<file path="config.mk">
export PLATFORM = asap7
export DESIGN_NAME = ram_uart_dumper_flat
export DESIGN_NICKNAME = d
export VERILOG_FILES = /design/src/rtl/ram_uart_dumper_pkg.sv /design/src/rtl/ram_uart_dumper_if.sv /design/src/rtl/ram_uart_dumper_uart_tx_byte.sv /design/src/rtl/ram_uart_dumper.sv /design/src/flat_wrapper.sv
export SDC_FILE = /design/constraint.sdc
export NUM_CORES = 1
export LEC_CHECK = 0
export BUFFER_PORTS_ARGS = -buffer_cell BUFx2_ASAP7_75t_R
export CAP_MARGIN = 10
export CORE_ASPECT_RATIO = 0.7
export CORE_MARGIN = 0.75
export CORE_UTILIZATION = 60
export CORNER = TC
export DETAILED_ROUTE_END_ITERATION = 16
export GPL_TIMING_DRIVEN = 0
export PLACE_DENSITY = 0.82
export SLEW_MARGIN = 20
export SYNTH_ARGS = -nofsm -noshare
export SYNTH_HDL_FRONTEND = slang
export SYNTH_HIERARCHICAL = 1
export SYNTH_MINIMUM_KEEP_SIZE = 0
export SYNTH_SLANG_ARGS = --single-unit
export TNS_END_PERCENT = 5
</file>
<file path="constraint.sdc">
# times in ps, capacitances in fF
create_clock -name clk -period 1050 [get_ports clk]
set_clock_uncertainty 5 [all_clocks]
set_input_delay 105 -clock clk [delete_from_list [all_inputs] [get_ports clk]]
set_output_delay 105 -clock clk [all_outputs]
set_load 1 [all_outputs]
</file>
<file path="src/rtl/ram_uart_dumper_pkg.sv">
// Shared types and constants for the RAM-to-UART dump path.
// The byte helpers keep the byte-order choice in one place.
package ram_uart_pkg;

  typedef enum logic [2:0] {
    ST_IDLE,
    ST_RD_REQ,
    ST_RD_WAIT,
    ST_LOAD,
    ST_SEND,
    ST_NEXT
  } state_e;

  localparam int UART_FRAME_BITS  = 10;
  localparam int BYTES_PER_WORD   = 4;
  localparam int DEF_CLKS_PER_BIT = 868;

  function automatic logic [7:0] head_byte(input logic [31:0] w, input bit msb_first);
    return msb_first ? w[31:24] : w[7:0];
  endfunction

  function automatic logic [31:0] shift_byte(input logic [31:0] w, input bit msb_first);
    return msb_first ? {w[23:0], 8'h00} : {8'h00, w[31:8]};
  endfunction

endpackage

</file>
<file path="src/rtl/ram_uart_dumper_if.sv">
// Read port of the upstream count RAM; the dumper strobes, the RAM answers.
interface ram_uart_dumper_if #(parameter int DATA_W = 32);
  logic              read_enable;
  logic [DATA_W-1:0] read_data;

  modport master (output read_enable, input read_data);
  modport slave  (input read_enable, output read_data);
endinterface

</file>
<file path="src/rtl/ram_uart_dumper_uart_tx_byte.sv">
// 8N1 byte transmitter. tx_busy drops in the final stop-bit cycle so the
// next byte can start with no idle gap.
module uart_tx_byte
  import ram_uart_pkg::*;
#(
  parameter int CLKS_PER_BIT = DEF_CLKS_PER_BIT
) (
  input  logic       clk,
  input  logic       rst,
  input  logic       tx_start,
  input  logic [7:0] tx_data,
  output logic       tx_line,
  output logic       tx_busy,
  output logic       tx_done
);

  localparam logic [15:0] BAUD_LAST = 16'(CLKS_PER_BIT - 1);
  localparam logic [3:0]  BIT_LAST  = 4'(UART_FRAME_BITS - 1);

  logic        active_q;
  logic [3:0]  bit_q;
  logic [15:0] baud_q;
  logic [7:0]  data_q;
  logic        line_q;
  logic        baud_end;

  assign baud_end = (baud_q == BAUD_LAST);
  assign tx_done  = active_q && baud_end && (bit_q == BIT_LAST);
  assign tx_busy  = active_q && !tx_done;
  assign tx_line  = line_q;

  always_ff @(posedge clk or negedge rst) begin
    if (!rst) begin
      active_q <= 1'b0;
      bit_q    <= '0;
      baud_q   <= '0;
      data_q   <= '0;
      line_q   <= 1'b1;
    end else if (tx_start && !tx_busy) begin
      active_q <= 1'b1;
      bit_q    <= '0;
      baud_q   <= '0;
      data_q   <= tx_data;
      line_q   <= 1'b0;
    end else if (active_q) begin
      if (!baud_end) begin
        baud_q <= baud_q + 16'd1;
      end else begin
        baud_q <= '0;
        if (bit_q == BIT_LAST) begin
          active_q <= 1'b0;
          bit_q    <= '0;
          line_q   <= 1'b1;
        end else begin
          bit_q <= bit_q + 4'd1;
          // frame bit k+1 is data[k] for k=0..7, then the stop bit
          line_q <= (bit_q == BIT_LAST - 4'd1) ? 1'b1 : data_q[bit_q[2:0]];
        end
      end
    end
  end

endmodule

</file>
<file path="src/rtl/ram_uart_dumper.sv">
// Drains NUM_WORDS words from the upstream count RAM and streams each as
// four back-to-back 8N1 bytes on uart_tx.
module ram_uart_dumper
  import ram_uart_pkg::*;
#(
  parameter int CLKS_PER_BIT = DEF_CLKS_PER_BIT,
  parameter int NUM_WORDS    = 2048,
  parameter int RD_LATENCY   = 1,
  parameter int MSB_FIRST    = 1
) (
  input  logic               clk,
  input  logic               rst,
  input  logic               start,
  ram_uart_dumper_if.master  ram,
  output logic               uart_tx,
  output logic               busy,
  output logic               done
);

  localparam int                CNT_W     = $clog2(NUM_WORDS + 1);
  localparam logic [CNT_W-1:0]  LAST_WORD = CNT_W'(NUM_WORDS);
  localparam logic [1:0]        LAST_BYTE = 2'(BYTES_PER_WORD - 1);
  localparam bit                MSB       = (MSB_FIRST != 0);

  state_e                 state_q;
  logic [CNT_W-1:0]       word_q, word_d;
  logic [1:0]             byte_q;
  logic [31:0]            shreg_q;
  logic                   re_q, busy_q, done_q;
  logic [RD_LATENCY-1:0]  vld_pipe_q;

  logic [31:0] tx_word;
  logic [7:0]  tx_data;
  logic        tx_start, tx_busy, tx_done;

  assign word_d = word_q + CNT_W'(1);

  // First byte comes straight off read_data so its start bit lands in the
  // first SEND cycle; later bytes come from the shifted capture.
  assign tx_word  = (state_q == ST_LOAD) ? ram.read_data : shift_byte(shreg_q, MSB);
  assign tx_data  = head_byte(tx_word, MSB);
  assign tx_start = !tx_busy && ((state_q == ST_LOAD) ||
                    ((state_q == ST_SEND) && tx_done && (byte_q != LAST_BYTE)));

  always_ff @(posedge clk or negedge rst) begin
    if (!rst) begin
      vld_pipe_q <= '0;
    end else begin
      vld_pipe_q[0] <= re_q;
      for (int i = 1; i < RD_LATENCY; i++) vld_pipe_q[i] <= vld_pipe_q[i-1];
    end
  end

  always_ff @(posedge clk or negedge rst) begin
    if (!rst) begin
      state_q <= ST_IDLE;
      word_q  <= '0;
      byte_q  <= '0;
      shreg_q <= '0;
      re_q    <= 1'b0;
      busy_q  <= 1'b0;
      done_q  <= 1'b0;
    end else begin
      re_q <= 1'b0;
      unique case (state_q)
        ST_IDLE: if (start) begin
          state_q <= ST_RD_REQ;
          re_q    <= 1'b1;
          busy_q  <= 1'b1;
          done_q  <= 1'b0;
          word_q  <= '0;
        end
        ST_RD_REQ:  state_q <= ST_RD_WAIT;
        ST_RD_WAIT: if (vld_pipe_q[RD_LATENCY-1]) state_q <= ST_LOAD;
        ST_LOAD: begin
          shreg_q <= ram.read_data;
          byte_q  <= '0;
          state_q <= ST_SEND;
        end
        ST_SEND: if (tx_done) begin
          if (byte_q == LAST_BYTE) begin
            state_q <= ST_NEXT;
          end else begin
            byte_q  <= byte_q + 2'd1;
            shreg_q <= shift_byte(shreg_q, MSB);
          end
        end
        ST_NEXT: begin
          word_q <= word_d;
          if (word_d == LAST_WORD) begin
            state_q <= ST_IDLE;
            busy_q  <= 1'b0;
            done_q  <= 1'b1;
          end else begin
            state_q <= ST_RD_REQ;
            re_q    <= 1'b1;
          end
        end
        default: state_q <= ST_IDLE;
      endcase
    end
  end

  assign ram.read_enable = re_q;
  assign busy            = busy_q;
  assign done            = done_q;

  uart_tx_byte #(.CLKS_PER_BIT(CLKS_PER_BIT)) u_tx (
    .clk      (clk),
    .rst      (rst),
    .tx_start (tx_start),
    .tx_data  (tx_data),
    .tx_line  (uart_tx),
    .tx_busy  (tx_busy),
    .tx_done  (tx_done)
  );

endmodule
</file>
<file path="src/flat_wrapper.sv">
// flat-port wrapper written by rule: the top's interface ports become plain ports
module ram_uart_dumper_flat import ram_uart_pkg::*;
#(
  parameter int CLKS_PER_BIT = DEF_CLKS_PER_BIT,
  parameter int NUM_WORDS    = 2048,
  parameter int RD_LATENCY   = 1,
  parameter int MSB_FIRST    = 1
)
  (clk, rst, start, uart_tx, busy, done, ram_read_enable, ram_read_data);
  ram_uart_dumper_if ram_i ();
  input  logic clk;
  input  logic rst;
  input  logic start;
  output logic uart_tx;
  output logic busy;
  output logic done;
  output wire logic [$bits(ram_i.read_enable)-1:0] ram_read_enable;
  input wire logic [$bits(ram_i.read_data)-1:0] ram_read_data;
  assign ram_read_enable = ram_i.read_enable;
  assign ram_i.read_data = ram_read_data;
  ram_uart_dumper #(.CLKS_PER_BIT(CLKS_PER_BIT), .NUM_WORDS(NUM_WORDS), .RD_LATENCY(RD_LATENCY), .MSB_FIRST(MSB_FIRST)) u_core (.clk(clk), .rst(rst), .start(start), .ram(ram_i), .uart_tx(uart_tx), .busy(busy), .done(done));
endmodule
</file>
==> impl_results.md, run 1 <==
* CP Launch Type: register
* DRT iter0 DRCs at 122
* # nets final at 618
* Vias in the first global route at 4264
* CTS tree: built
* Distinct cells, synth at 38
* Final hold violation count at 0
* WL/cell at 1.76 µm
* H-tree depth at 3
* Syn Inst Count at 459
* Layout cell share with drive strength beyond 1 at 25.9%
* Initial Utilization at 62.0%
* HP Class: primary input to async pin
* Setup-failing EPs final at 0
* Worst VDD drop at 1.38 mV
* Worst R2R Path Depth at 14
* Die X at 13.8 µm
* Fmax achieved at 1710 MHz
* Most frequent cell after synthesis: DFFASRHQNx1
* Clock sinks at 75
* Crit path largest cell delay at 80 ps
* R2R Path End: u_core/u_tx/baud_q[12]
* Clock-pin slew of the registers on the worst-case setup and hold paths at 23 ps
* Switching share of power at 38.7%
* Leakage at 53.8 nW
* DP HPWL at 855 µm
* RD Place Congestion at 0.549
* Register area at 28.4 µm²
* Setup TNS Final at 0 ps
* Routed M2 length at 417 µm
* DRC at 0
* Power Dens Cells at 4650 nW/µm²
* Number of iterations in the first detailed-routing pass at 4
* Io pins at 39
* P_sw at 134 µW
* Fin crit period at 585 ps
* Total Die Area at 140 µm²
* Internal power at 212 µW
* Synthesized area at 63.9 µm²
* Comb pwr share at 46.2%
* Root Driver: BUFx4
* Sequential power share at 36.0%
* Critical path fanouts, max at 10
* Reg2reg start: u_core/u_tx/baud_q[0]
* Area grow syn2layout at 16.2%
* Post-cts resize count at 0
* Critical Path RT at 1092 ps
* CTS buffer count at 9
* Num rows at 31
* # Post-CTS Setup Buffers at 0
* Core area at 103 µm²
* Commonest cells post-synth: DFFASRHQNx1 (75), INVx1 (55), AND3x1 (45), AO21x1 (45), OA21x2 (34)
* Yosys warns at 34
* Slowest CP cell: DFFASRHQNx1
* Post-Route WL at 1.14 mm
* Clock power frac at 17.8%
* RSZ-0062 raised after global routing: no
* Total Power at 345 µW
* Maxcap violations at 0
* Slew at the pin with the worst max-slew slack at 101 ps
* Leading area contributor after synthesis: DFFASRHQNx1
* Worst setup EP type: register
* Via count at 4637
* # placed instances at 634
* Flops & latches, synth at 75
* M3 WL post-DR at 585 µm
* Largest net degree at the start of global routing at 39
* # diodes at 0
* Area of the multi-input gates at 30.2 µm²
* Post-route ant nets at 0
* CP Data Arrival Time at 627 ps
* Critical path type: register to register
* Worst-Skew Late Latency at 64 ps
* GRT overflow at 0
* Slew margin rel. at 68.3%
* Routed length on M4 at 106 µm
* Post-Layout Cell Count at 650
* Fin. max-slew vios at 0
* Tcrit/Tclk final at 55.7%
* Filler instances at 540
* Synth area leaders: DFFASRHQNx1 (44%), AND3x1 (6.2%), AO21x1 (6.2%)
* Routed vias/inst at 7.13
* Post-synthesis area per instance at 0.139 µm²
* WHS at 29.1 ps
* Clock buffer depth at 2
* Global-route wire length before repair at 1.90 mm
* Most used DFF post-synth: DFFASRHQNx1
* Worst-path cell chain: NOR2x1 > AND5x1 > AND5x1 > INVx1 > OR4x1 > BUFx6f > AND2x2 > NOR2x1 > BUFx2 > INVx1 > AND2x2 > OR5x1 > XNOR2x2 > AND2x4
* R2r setup slk at 465 ps
* CTS Hold Buffers Added at 0
* Share of the synthesized area in the top cell type at 44.5%
* Die Height at 10.1 µm
* Gr usage total at 10.5%
* Seq/Total Area, Yosys at 44.5%
* IO Port Bufs at 38
* FFs w/ async S/R, synth at 100%
* Status: finished, final reports clean
## worst max path at each step
stage | slack [ps] | startpoint | cells after the start | to
finish | 465 | u_core/u_tx/baud_q[0] | 14 | u_core/u_tx/baud_q[12]
global route | 447 | u_core/u_tx/baud_q[0] | 14 | u_core/u_tx/baud_q[12]
CTS | 470 | u_core/u_tx/baud_q[0] | 14 | u_core/u_tx/baud_q[12]
detailed placement | 475 | u_core/u_tx/baud_q[0] | 14 | u_core/u_tx/baud_q[13]
global placement | 478 | u_core/u_tx/baud_q[0] | 14 | u_core/u_tx/baud_q[13]
floorplan | 514 | u_core/u_tx/baud_q[0] | 14 | u_core/u_tx/baud_q[12]
## registers in the layout, summed over array words and instances (netlist names)
register / flops
u_core/busy: 1
u_core/byte_q: 2
u_core/done: 1
u_core/ram.read_enable: 1
u_core/shreg_q: 24
u_core/state_q: 3
u_core/u_tx/active_q: 1
u_core/u_tx/baud_q: 16
u_core/u_tx/bit_q: 4
u_core/u_tx/data_q: 8
u_core/u_tx/tx_line: 1
u_core/vld_pipe_q: 1
u_core/word_q: 12
## power by group through the flow
stage	registers, mW	logic, mW	clock network [mW]
6_report	0.124	0.160	0.0615
5_1_grt	0.126	0.167	0.0647
4_1_cts	0.124	0.159	0.0620
3_5_place_dp	0.126	0.158	0
3_3_place_gp	0.126	0.155	0
2_1_floorplan	0.124	0.140	0
## layout make-up
type | instances | area share (%)
repair buffers | 40 | 4.61
multi-input cells | 298 | 40.7
inverters | 55 | 3.24
well taps | 62 | 2.43
flip-flops and latches | 75 | 38.3
plain buffers | 29 | 3.71
clock inverters | 2 | 0.216
tie cells | 75 | 4.42
clock buffers | 14 | 2.39
## cell usage in the layout, fill, tap and decap left out, types with 2 or more instances in the layout
| cell type | synthesis | layout |
|---|---|---|
| OA21x2 | 34 | 34 |
| OAI22x1 | 2 | 2 |
| AND4x1 | 6 | 6 |
| NAND2x2 | 2 | 2 |
| AOI211x1 | 2 | 2 |
| NAND2x1 | 16 | 16 |
| AOI21x1 | 30 | 30 |
| OR4x1 | 9 | 9 |
| BUFx2 | 17 | 55 |
| OAI21x1 | 14 | 14 |
| BUFx6f | 5 | 5 |
| OR2x2 | 2 | 2 |
| OR3x1 | 27 | 27 |
| DFFASRHQNx1 | 75 | 75 |
| AO21x1 | 45 | 45 |
| XNOR2x2 | 5 | 5 |
| AND5x1 | 4 | 4 |
| AND2x2 | 8 | 8 |
| OR5x1 | 4 | 4 |
| BUFx16f | 0 | 2 |
| BUFx4 | 0 | 9 |
| OA211x2 | 9 | 9 |
| BUFx3 | 6 | 7 |
| AND3x1 | 45 | 45 |
| NOR2x1 | 21 | 21 |
| INVx1 | 55 | 55 |
| TIEHIx1 | 2 | 75 |
| BUFx10 | 0 | 3 |
| NOR3x1 | 2 | 2 |
## worst max-delay path, delay by kind of cell (launching register included)
kind                      cells  cell delay, ps
and+or+nand+nor               9             351
DFF                           1              80
buffers and inverters         4              92
xor gates and xnor gates      1              34
## cells by family after synthesis
logic type | Yosys count | synth area share, %
buf+inv | 84 | 8.08
simple gates | 151 | 22.3
flops | 75 | 44.5
compound gates | 140 | 23.2
other cells | 2 | 0.137
xor+xnor | 7 | 1.78
## per-layer routing
metal / part of all wire, % / vias to the layer above / global-route usage, %
M6: 0 / 0 / 0
M3: 51 / 275 / 21.9
M4: 9.3 / 38 / 3.11
M2: 36 / 2571 / 23.5
M5: 2.9 / 0 / 3.08
M7: 0 / - / 0
M1: - / 1753 / -
## through the flow
step	setup WS (ps)	util [%]	instance area [µm²]
final	465	72.1	74.3
after global routing	447	72.1	74.3
after CTS	470	72.1	74.3
after detailed placement	475	70.2	72.3
after global placement	478	69.6	71.7
after floorplan	514	-	67.1
(Power assumes the default switching activity.)
==> run 2: changes to the inputs <==
Settings changed: CORE_UTILIZATION 60 to 55, PLACE_DENSITY 0.82 to 0.79.
Clock period 1050 ps to 510 ps, I/O delays scaled along.
==> run 2 against run 1 <==
Hold slack got worse by 20 ps. Core utilization decreased by 5.7 points. Register-to-register slack got worse by 450 ps. Sequential power grew 100%. Count of clock-buffer cells in the layout is 1 lower. Combinational power increased by 120%. Critical path type unchanged. Largest power group unchanged.
==> impl_results.md, run 2 (same netlist as run 1, synthesis figures left out) <==
* RSZ-0062 raised after global routing: no
* Slew margin rel. at 70.6%
* DRT iter0 DRCs at 124
* # diodes at 0
* H-tree depth at 3
* Number of iterations in the first detailed-routing pass at 4
* Tcrit/Tclk final at 96.5%
* Fmax achieved at 2030 MHz
* Num rows at 33
* Clock buffer depth at 2
* Max reg flops at 24
* Root Driver: BUFx4
* Gr usage total at 9.78%
* Critical Path Start: u_core/u_tx/baud_q[10]
* Power Dens Cells at 9360 nW/µm²
* Final Util at 66.3%
* Post-route ant nets at 0
* Io pins at 39
* RD Place Congestion at 0.544
* Die Height at 10.5 µm
* Critical Path RT at 555 ps
* Status: finished, final reports clean
* Layout cell share with drive strength beyond 1 at 28.7%
* Worst-path cell chain: AND2x2 > AND4x1 > AND5x2 > INVx1 > OR4x1 > BUFx6f > AND2x4 > NOR2x1 > BUFx3 > INVx2 > AND2x4 > OR5x1 > XNOR2x2 > AND2x4
* Core area at 115 µm²
* Total Power at 711 µW
* Leakage at 56.5 nW
* Worst setup EP type: register
* Biggest regs: u_core/shreg_q x24, u_core/u_tx/baud_q x16, u_core/word_q x12
* Fin crit period at 492 ps
* Via count at 4669
* CP Data Arrival Time at 537 ps
* Global-route wire length before repair at 1.94 mm
* Crit path largest cell delay at 76 ps
* DP HPWL at 840 µm
* Total Die Area at 151 µm²
* Area grow syn2layout at 18.9%
* Slew at the pin with the worst max-slew slack at 94.0 ps
* Vias in the first global route at 4356
* Most flop-heavy register: u_core/shreg_q
* CP Launch Type: register
* Most frequent cells in the layout: DFFASRHQNx1 (75), TIEHIx1 (75), BUFx2 (55)
* Worst-Skew Late Latency at 63 ps
* HP Class: primary input to async pin
* R2R Path End: u_core/u_tx/baud_q[12]
* CTS tree: built
* Initial Utilization at 55.8%
* Critical Path Sink: u_core/u_tx/baud_q[12]
* Most used cell, CP: AND2x4
* Setup TNS Final at 0 ps
* Reg2reg start: u_core/u_tx/baud_q[10]
* Critical path fanouts, max at 10
* Largest net degree at the start of global routing at 37
* Maxcap violations at 0
* Fin. max-slew vios at 0
* Worst R2R Path Depth at 14
* DRC at 0
* Final hold violation count at 0
* Slowest CP cell: DFFASRHQNx1
* IO Port Bufs at 38
* Routed vias/inst at 6.98
* CTS buffer count at 9
* WL/cell at 1.72 µm
* GRT overflow at 0
* Critical path type: register to register
* Filler instances at 597
* R2r setup slk at 18 ps
* Post-Route WL at 1.15 mm
* Clock-pin slew of the registers on the worst-case setup and hold paths at 24 ps
* Die X at 14.4 µm
* Clock sinks at 75
* # nets final at 635
* Setup-failing EPs final at 0
* WHS at 8.83 ps
* Worst VDD drop at 2.82 mV
run 2: changes by cell type in the layout (fill, tap and decap cells not counted), moves of 2 or more:
cell    previous run  this run
AND5x2             0         2
INVx2              0         3
AND5x1             4         2
INVx1             55        52
AND2x2             8         6
AND2x4             1         3
BUFx3              7        25
run 2: critical path, delay by kind of cell, from the launching register on:
family	cells	cell delay, ps
AND/OR/NAND/NOR	9	281
XOR/XNOR	1	34
buffers and inverters	4	79
flip-flops	1	76
run 2: worst min-delay path by stage:
stage                            from                  end  slack (ps)
6_report                          rst     u_core/word_q[7]           9
5_1_grt                           rst     u_core/word_q[7]           7
4_1_cts                           rst    u_core/word_q[11]          10
3_5_place_dp   u_core/ram.read_enable    u_core/vld_pipe_q          46
3_3_place_gp   u_core/ram.read_enable    u_core/vld_pipe_q          45
2_1_floorplan                     rst  u_core/u_tx/tx_line          19
run 2: area by class of cell:
class                      count  area, µm²  share of cell area (%)
inverter                      55       2.45                    3.22
sequential                    75       28.4                    37.4
timing repair buffer          57       4.81                    6.33
multi-input combinational    298       30.7                    40.4
buffer                        29       2.81                    3.70
tie                           75       3.28                    4.32
tap                           66       1.92                    2.53
clock buffer                  13       1.47                    1.94
clock inverter                 1     0.0875                   0.115
run 2: per-stage QoR:
step	cells	worst slack, ps	instance area, µm²
2_1_floorplan	532	1.44	67.3
3_3_place_gp	636	-32.6	72.0
4_1_cts	664	7.47	75.3
3_5_place_dp	638	-37.6	72.6
6_report	669	18.1	76.0
5_1_grt	669	6.93	76.0
run 2: repair_timing:
item / in CTS / in global routing
pin swaps: 1 / 2
endpoints found under the setup margin: 8 / 3
hold endpoints to repair: 16 / 0
hold buffers: 3 / 0
setup buffers: 9 / 5
gates resized for setup: 4 / 5
run 2: report_power, final:
| part | internal (mW) | total (mW) | leakage (nW) | switching (mW) |
|---|---|---|---|---|
| Sequential | 0.218 | 0.252 | 12.2 | 0.0346 |
| Combinational | 0.164 | 0.348 | 42.4 | 0.184 |
| Clock | 0.0528 | 0.111 | 1.93 | 0.0580 |
| Total | 0.435 | 0.711 | 56.5 | 0.277 |
run 2: layer usage:
| metal | track usage, % | routed length (µm) |
|---|---|---|
| M7 | 0 | 0 |
| M2 | 23.3 | 456 |
| M5 | 2.13 | 23 |
| M6 | 0 | 0 |
| M4 | 2.61 | 104 |
| M3 | 19.7 | 570 |
==> run 3: changes to the inputs <==
Settings changed: ABC_AREA set to 1, SLEW_MARGIN 20 to not set.
==> run 3 against run 2 <==
Sequential share of layout area decreased by 0.86 points. Register-to-register slack about the same. Global-route usage decreased by 0.37 points. Clock power increased by 11%. Via count decreased by 6.0%. Core utilization increased by 0.16 points. Maximum frequency about the same.
==> impl_results.md, run 3 <==
* Status: finished, final reports clean
* Root Driver: BUFx4
* Area grow syn2layout at 17.1%
* DRC at 0
* Crit path largest cell delay at 74 ps
* Placed Area at 75.1 µm²
* Yosys warns at 34
* Io pins at 39
* Setup-failing EPs final at 0
* Critical path fanouts, max at 10
* Via count at 4390
* Clock-pin slew of the registers on the worst-case setup and hold paths at 22 ps
* Critical Path RT at 550 ps
* Setup TNS Final at 0 ps
* CTS buffer count at 9
* FFs w/ async S/R, synth at 100%
* Number of iterations in the first detailed-routing pass at 4
* Final hold violation count at 0
* DP HPWL at 849 µm
* Core area at 117 µm²
* IO Port Bufs at 38
* Distinct cells, synth at 34
* Worst-path cell chain: NOR2x2 > AND2x2 > NAND2x1 > NOR2x1 > AND3x1 > AO21x2 > BUFx2 > AND2x2 > NOR2x2 > INVx4 > NAND3x1 > INVx1 > NAND3x1 > XNOR2x2 > NOR2x1
* Leakage at 55.6 nW
* CP Data Arrival Time at 532 ps
* CTS tree: built
* Worst-Skew Late Latency at 63 ps
* Post-synthesis area per instance at 0.136 µm²
* H-tree depth at 3
* Syn Inst Count at 489
* Total Power at 731 µW
* Worst VDD drop at 2.59 mV
* # diodes at 0
* HP Class: primary input to async pin
* Synthesized area at 66.4 µm²
* Synth area leaders: DFFASRHQNx1 (43%), NOR2x1 (12%), OAI21x1 (5.4%)
* Flops & latches, synth at 75
* Vias in the first global route at 4238
* Gr usage total at 9.41%
* Post-Route WL at 1.09 mm
* Routed length on M4 at 88 µm
* Fin. max-slew vios at 0
* Worst setup EP type: register
* Uppermost routed layer: M5
* Share of the synthesized area in the top cell type at 42.8%
* WL/cell at 1.58 µm
* Clock buffer depth at 2
* Initial Utilization at 56.8%
* Biggest regs: u_core/shreg_q x24, u_core/u_tx/baud_q x16, u_core/word_q x12
* Slew at the pin with the worst max-slew slack at 89.5 ps
* M3 WL post-DR at 544 µm
* Most flop-heavy register: u_core/shreg_q
* Die Height at 10.7 µm
* Clock sinks at 75
* # nets final at 657
* Power Dens Cells at 9400 nW/µm²
* Register area at 28.4 µm²
* Commonest cells post-synth: NOR2x1 (91), DFFASRHQNx1 (75), INVx1 (62)
* Max reg flops at 24
* RSZ-0062 raised after global routing: no
* Largest net degree at the start of global routing at 25
* Slew margin rel. at 72.0%
* Area of the multi-input gates at 33.2 µm²
* Routed M2 length at 431 µm
* Filler instances at 611
* Die X at 14.6 µm
* Seq/Total Area, Yosys at 42.8%
* Num rows at 33
* DRT iter0 DRCs at 90
* Routed vias/inst at 6.34
* Fin crit period at 492 ps
* Post-route ant nets at 0
* Most used DFF post-synth: DFFASRHQNx1
* Critical path type: register to register
* Layout cell share with drive strength beyond 1 at 26.2%
* Most frequent cell after synthesis: NOR2x1
* Total Die Area at 157 µm²
* Slowest CP cell: DFFASRHQNx1
* Post-route cell area at 77.8 µm²
* RD Place Congestion at 0.550
* CP Launch Type: register
* Tcrit/Tclk final at 96.5%
* GRT overflow at 0
* Fmax achieved at 2030 MHz
* Global-route wire length before repair at 1.89 mm
* Maxcap violations at 0
* Most frequent cells in the layout: NOR2x1 (90), DFFASRHQNx1 (75), TIEHIx1 (75)
* Most common cell after layout, fill and taps aside: NOR2x1
* Leading area contributor after synthesis: DFFASRHQNx1
==> run 3: cells by family (layout without fill, tap and decap cells) <==
group | count (synthesis) | in the layout | share of synthesized area [%]
compound gates | 130 | 130 | 20.8
xor+xnor | 12 | 12 | 2.90
buf+inv | 85 | 149 | 7.20
flops | 75 | 75 | 42.8
other cells | 2 | 75 | 0.132
simple gates | 185 | 185 | 26.2
==> run 3: repair_timing <==
| item | in CTS | in global routing |
|---|---|---|
| resized for setup | 2 | 1 |
| endpoints found under the setup margin | 2 | 1 |
| hold buffers | 1 | 0 |
| hold endpoints to repair | 16 | 0 |
| setup buffers | 1 | 6 |
==> run 3: power by group <==
part	internal [mW]	switching, mW	total (mW)
Sequential	0.217	0.0475	0.265
Clock	0.0665	0.0564	0.123
Combinational	0.155	0.189	0.344
==> run 3: worst max-delay path, delay by kind of cell, from the launching register on <==
kind	cells	cell delay (ps)
AOI/OAI and AO/OA	1	36
xor gates and xnor gates	1	41
buffers and inverters	3	80
DFF	1	74
and+or+nand+nor	10	233
==> run 3: final timing paths <==
check	startpoint	endpoint	slack, ps	cells after the start
max in group asynchronous	rst	u_core/u_tx/tx_line	354	5
min in group clk	start	u_core/word_q[5]	14	3
hold reg to reg	u_core/ram.read_enable	u_core/vld_pipe_q	45	1
setup / recovery	u_core/u_tx/baud_q[0]	u_core/u_tx/baud_q[14]	18	15
hold / removal	rst	u_core/shreg_q[3]	2	2
setup reg to reg	u_core/u_tx/baud_q[0]	u_core/u_tx/baud_q[14]	18	15
==> run 3: metal layers <==
| layer | GRT usage [%] | up-vias |
|---|---|---|
| M7 | 0 | - |
| M6 | 0 | 0 |
| M5 | 2.72 | 0 |
| M4 | 2.74 | 34 |
| M3 | 18.7 | 192 |
| M2 | 22.0 | 2419 |
| M1 | - | 1745 |
==> run 3: area by class of cell <==
| class | count | share of cell area (%) |
|---|---|---|
| multi-input cells | 327 | 42.7 |
| flip-flops and latches | 75 | 36.6 |
| repair buffers | 49 | 5.49 |
| tie cells | 75 | 4.22 |
| inverters | 69 | 4.13 |
| well taps | 66 | 2.48 |
| clock buffers | 15 | 2.38 |
| plain buffers | 16 | 2.06 |
==> run 3: stage by stage <==
step	utilization, %	hold WS (ps)	cells	worst slack (ps)
2_1_floorplan	-	19.3	562	34.0
5_1_grt	66.5	1.89	692	1.57
6_report	66.5	2.00	692	18.1
3_5_place_dp	64.3	45.6	669	-16.7
3_3_place_gp	63.6	44.8	666	-13.1
4_1_cts	66.0	1.83	686	15.1
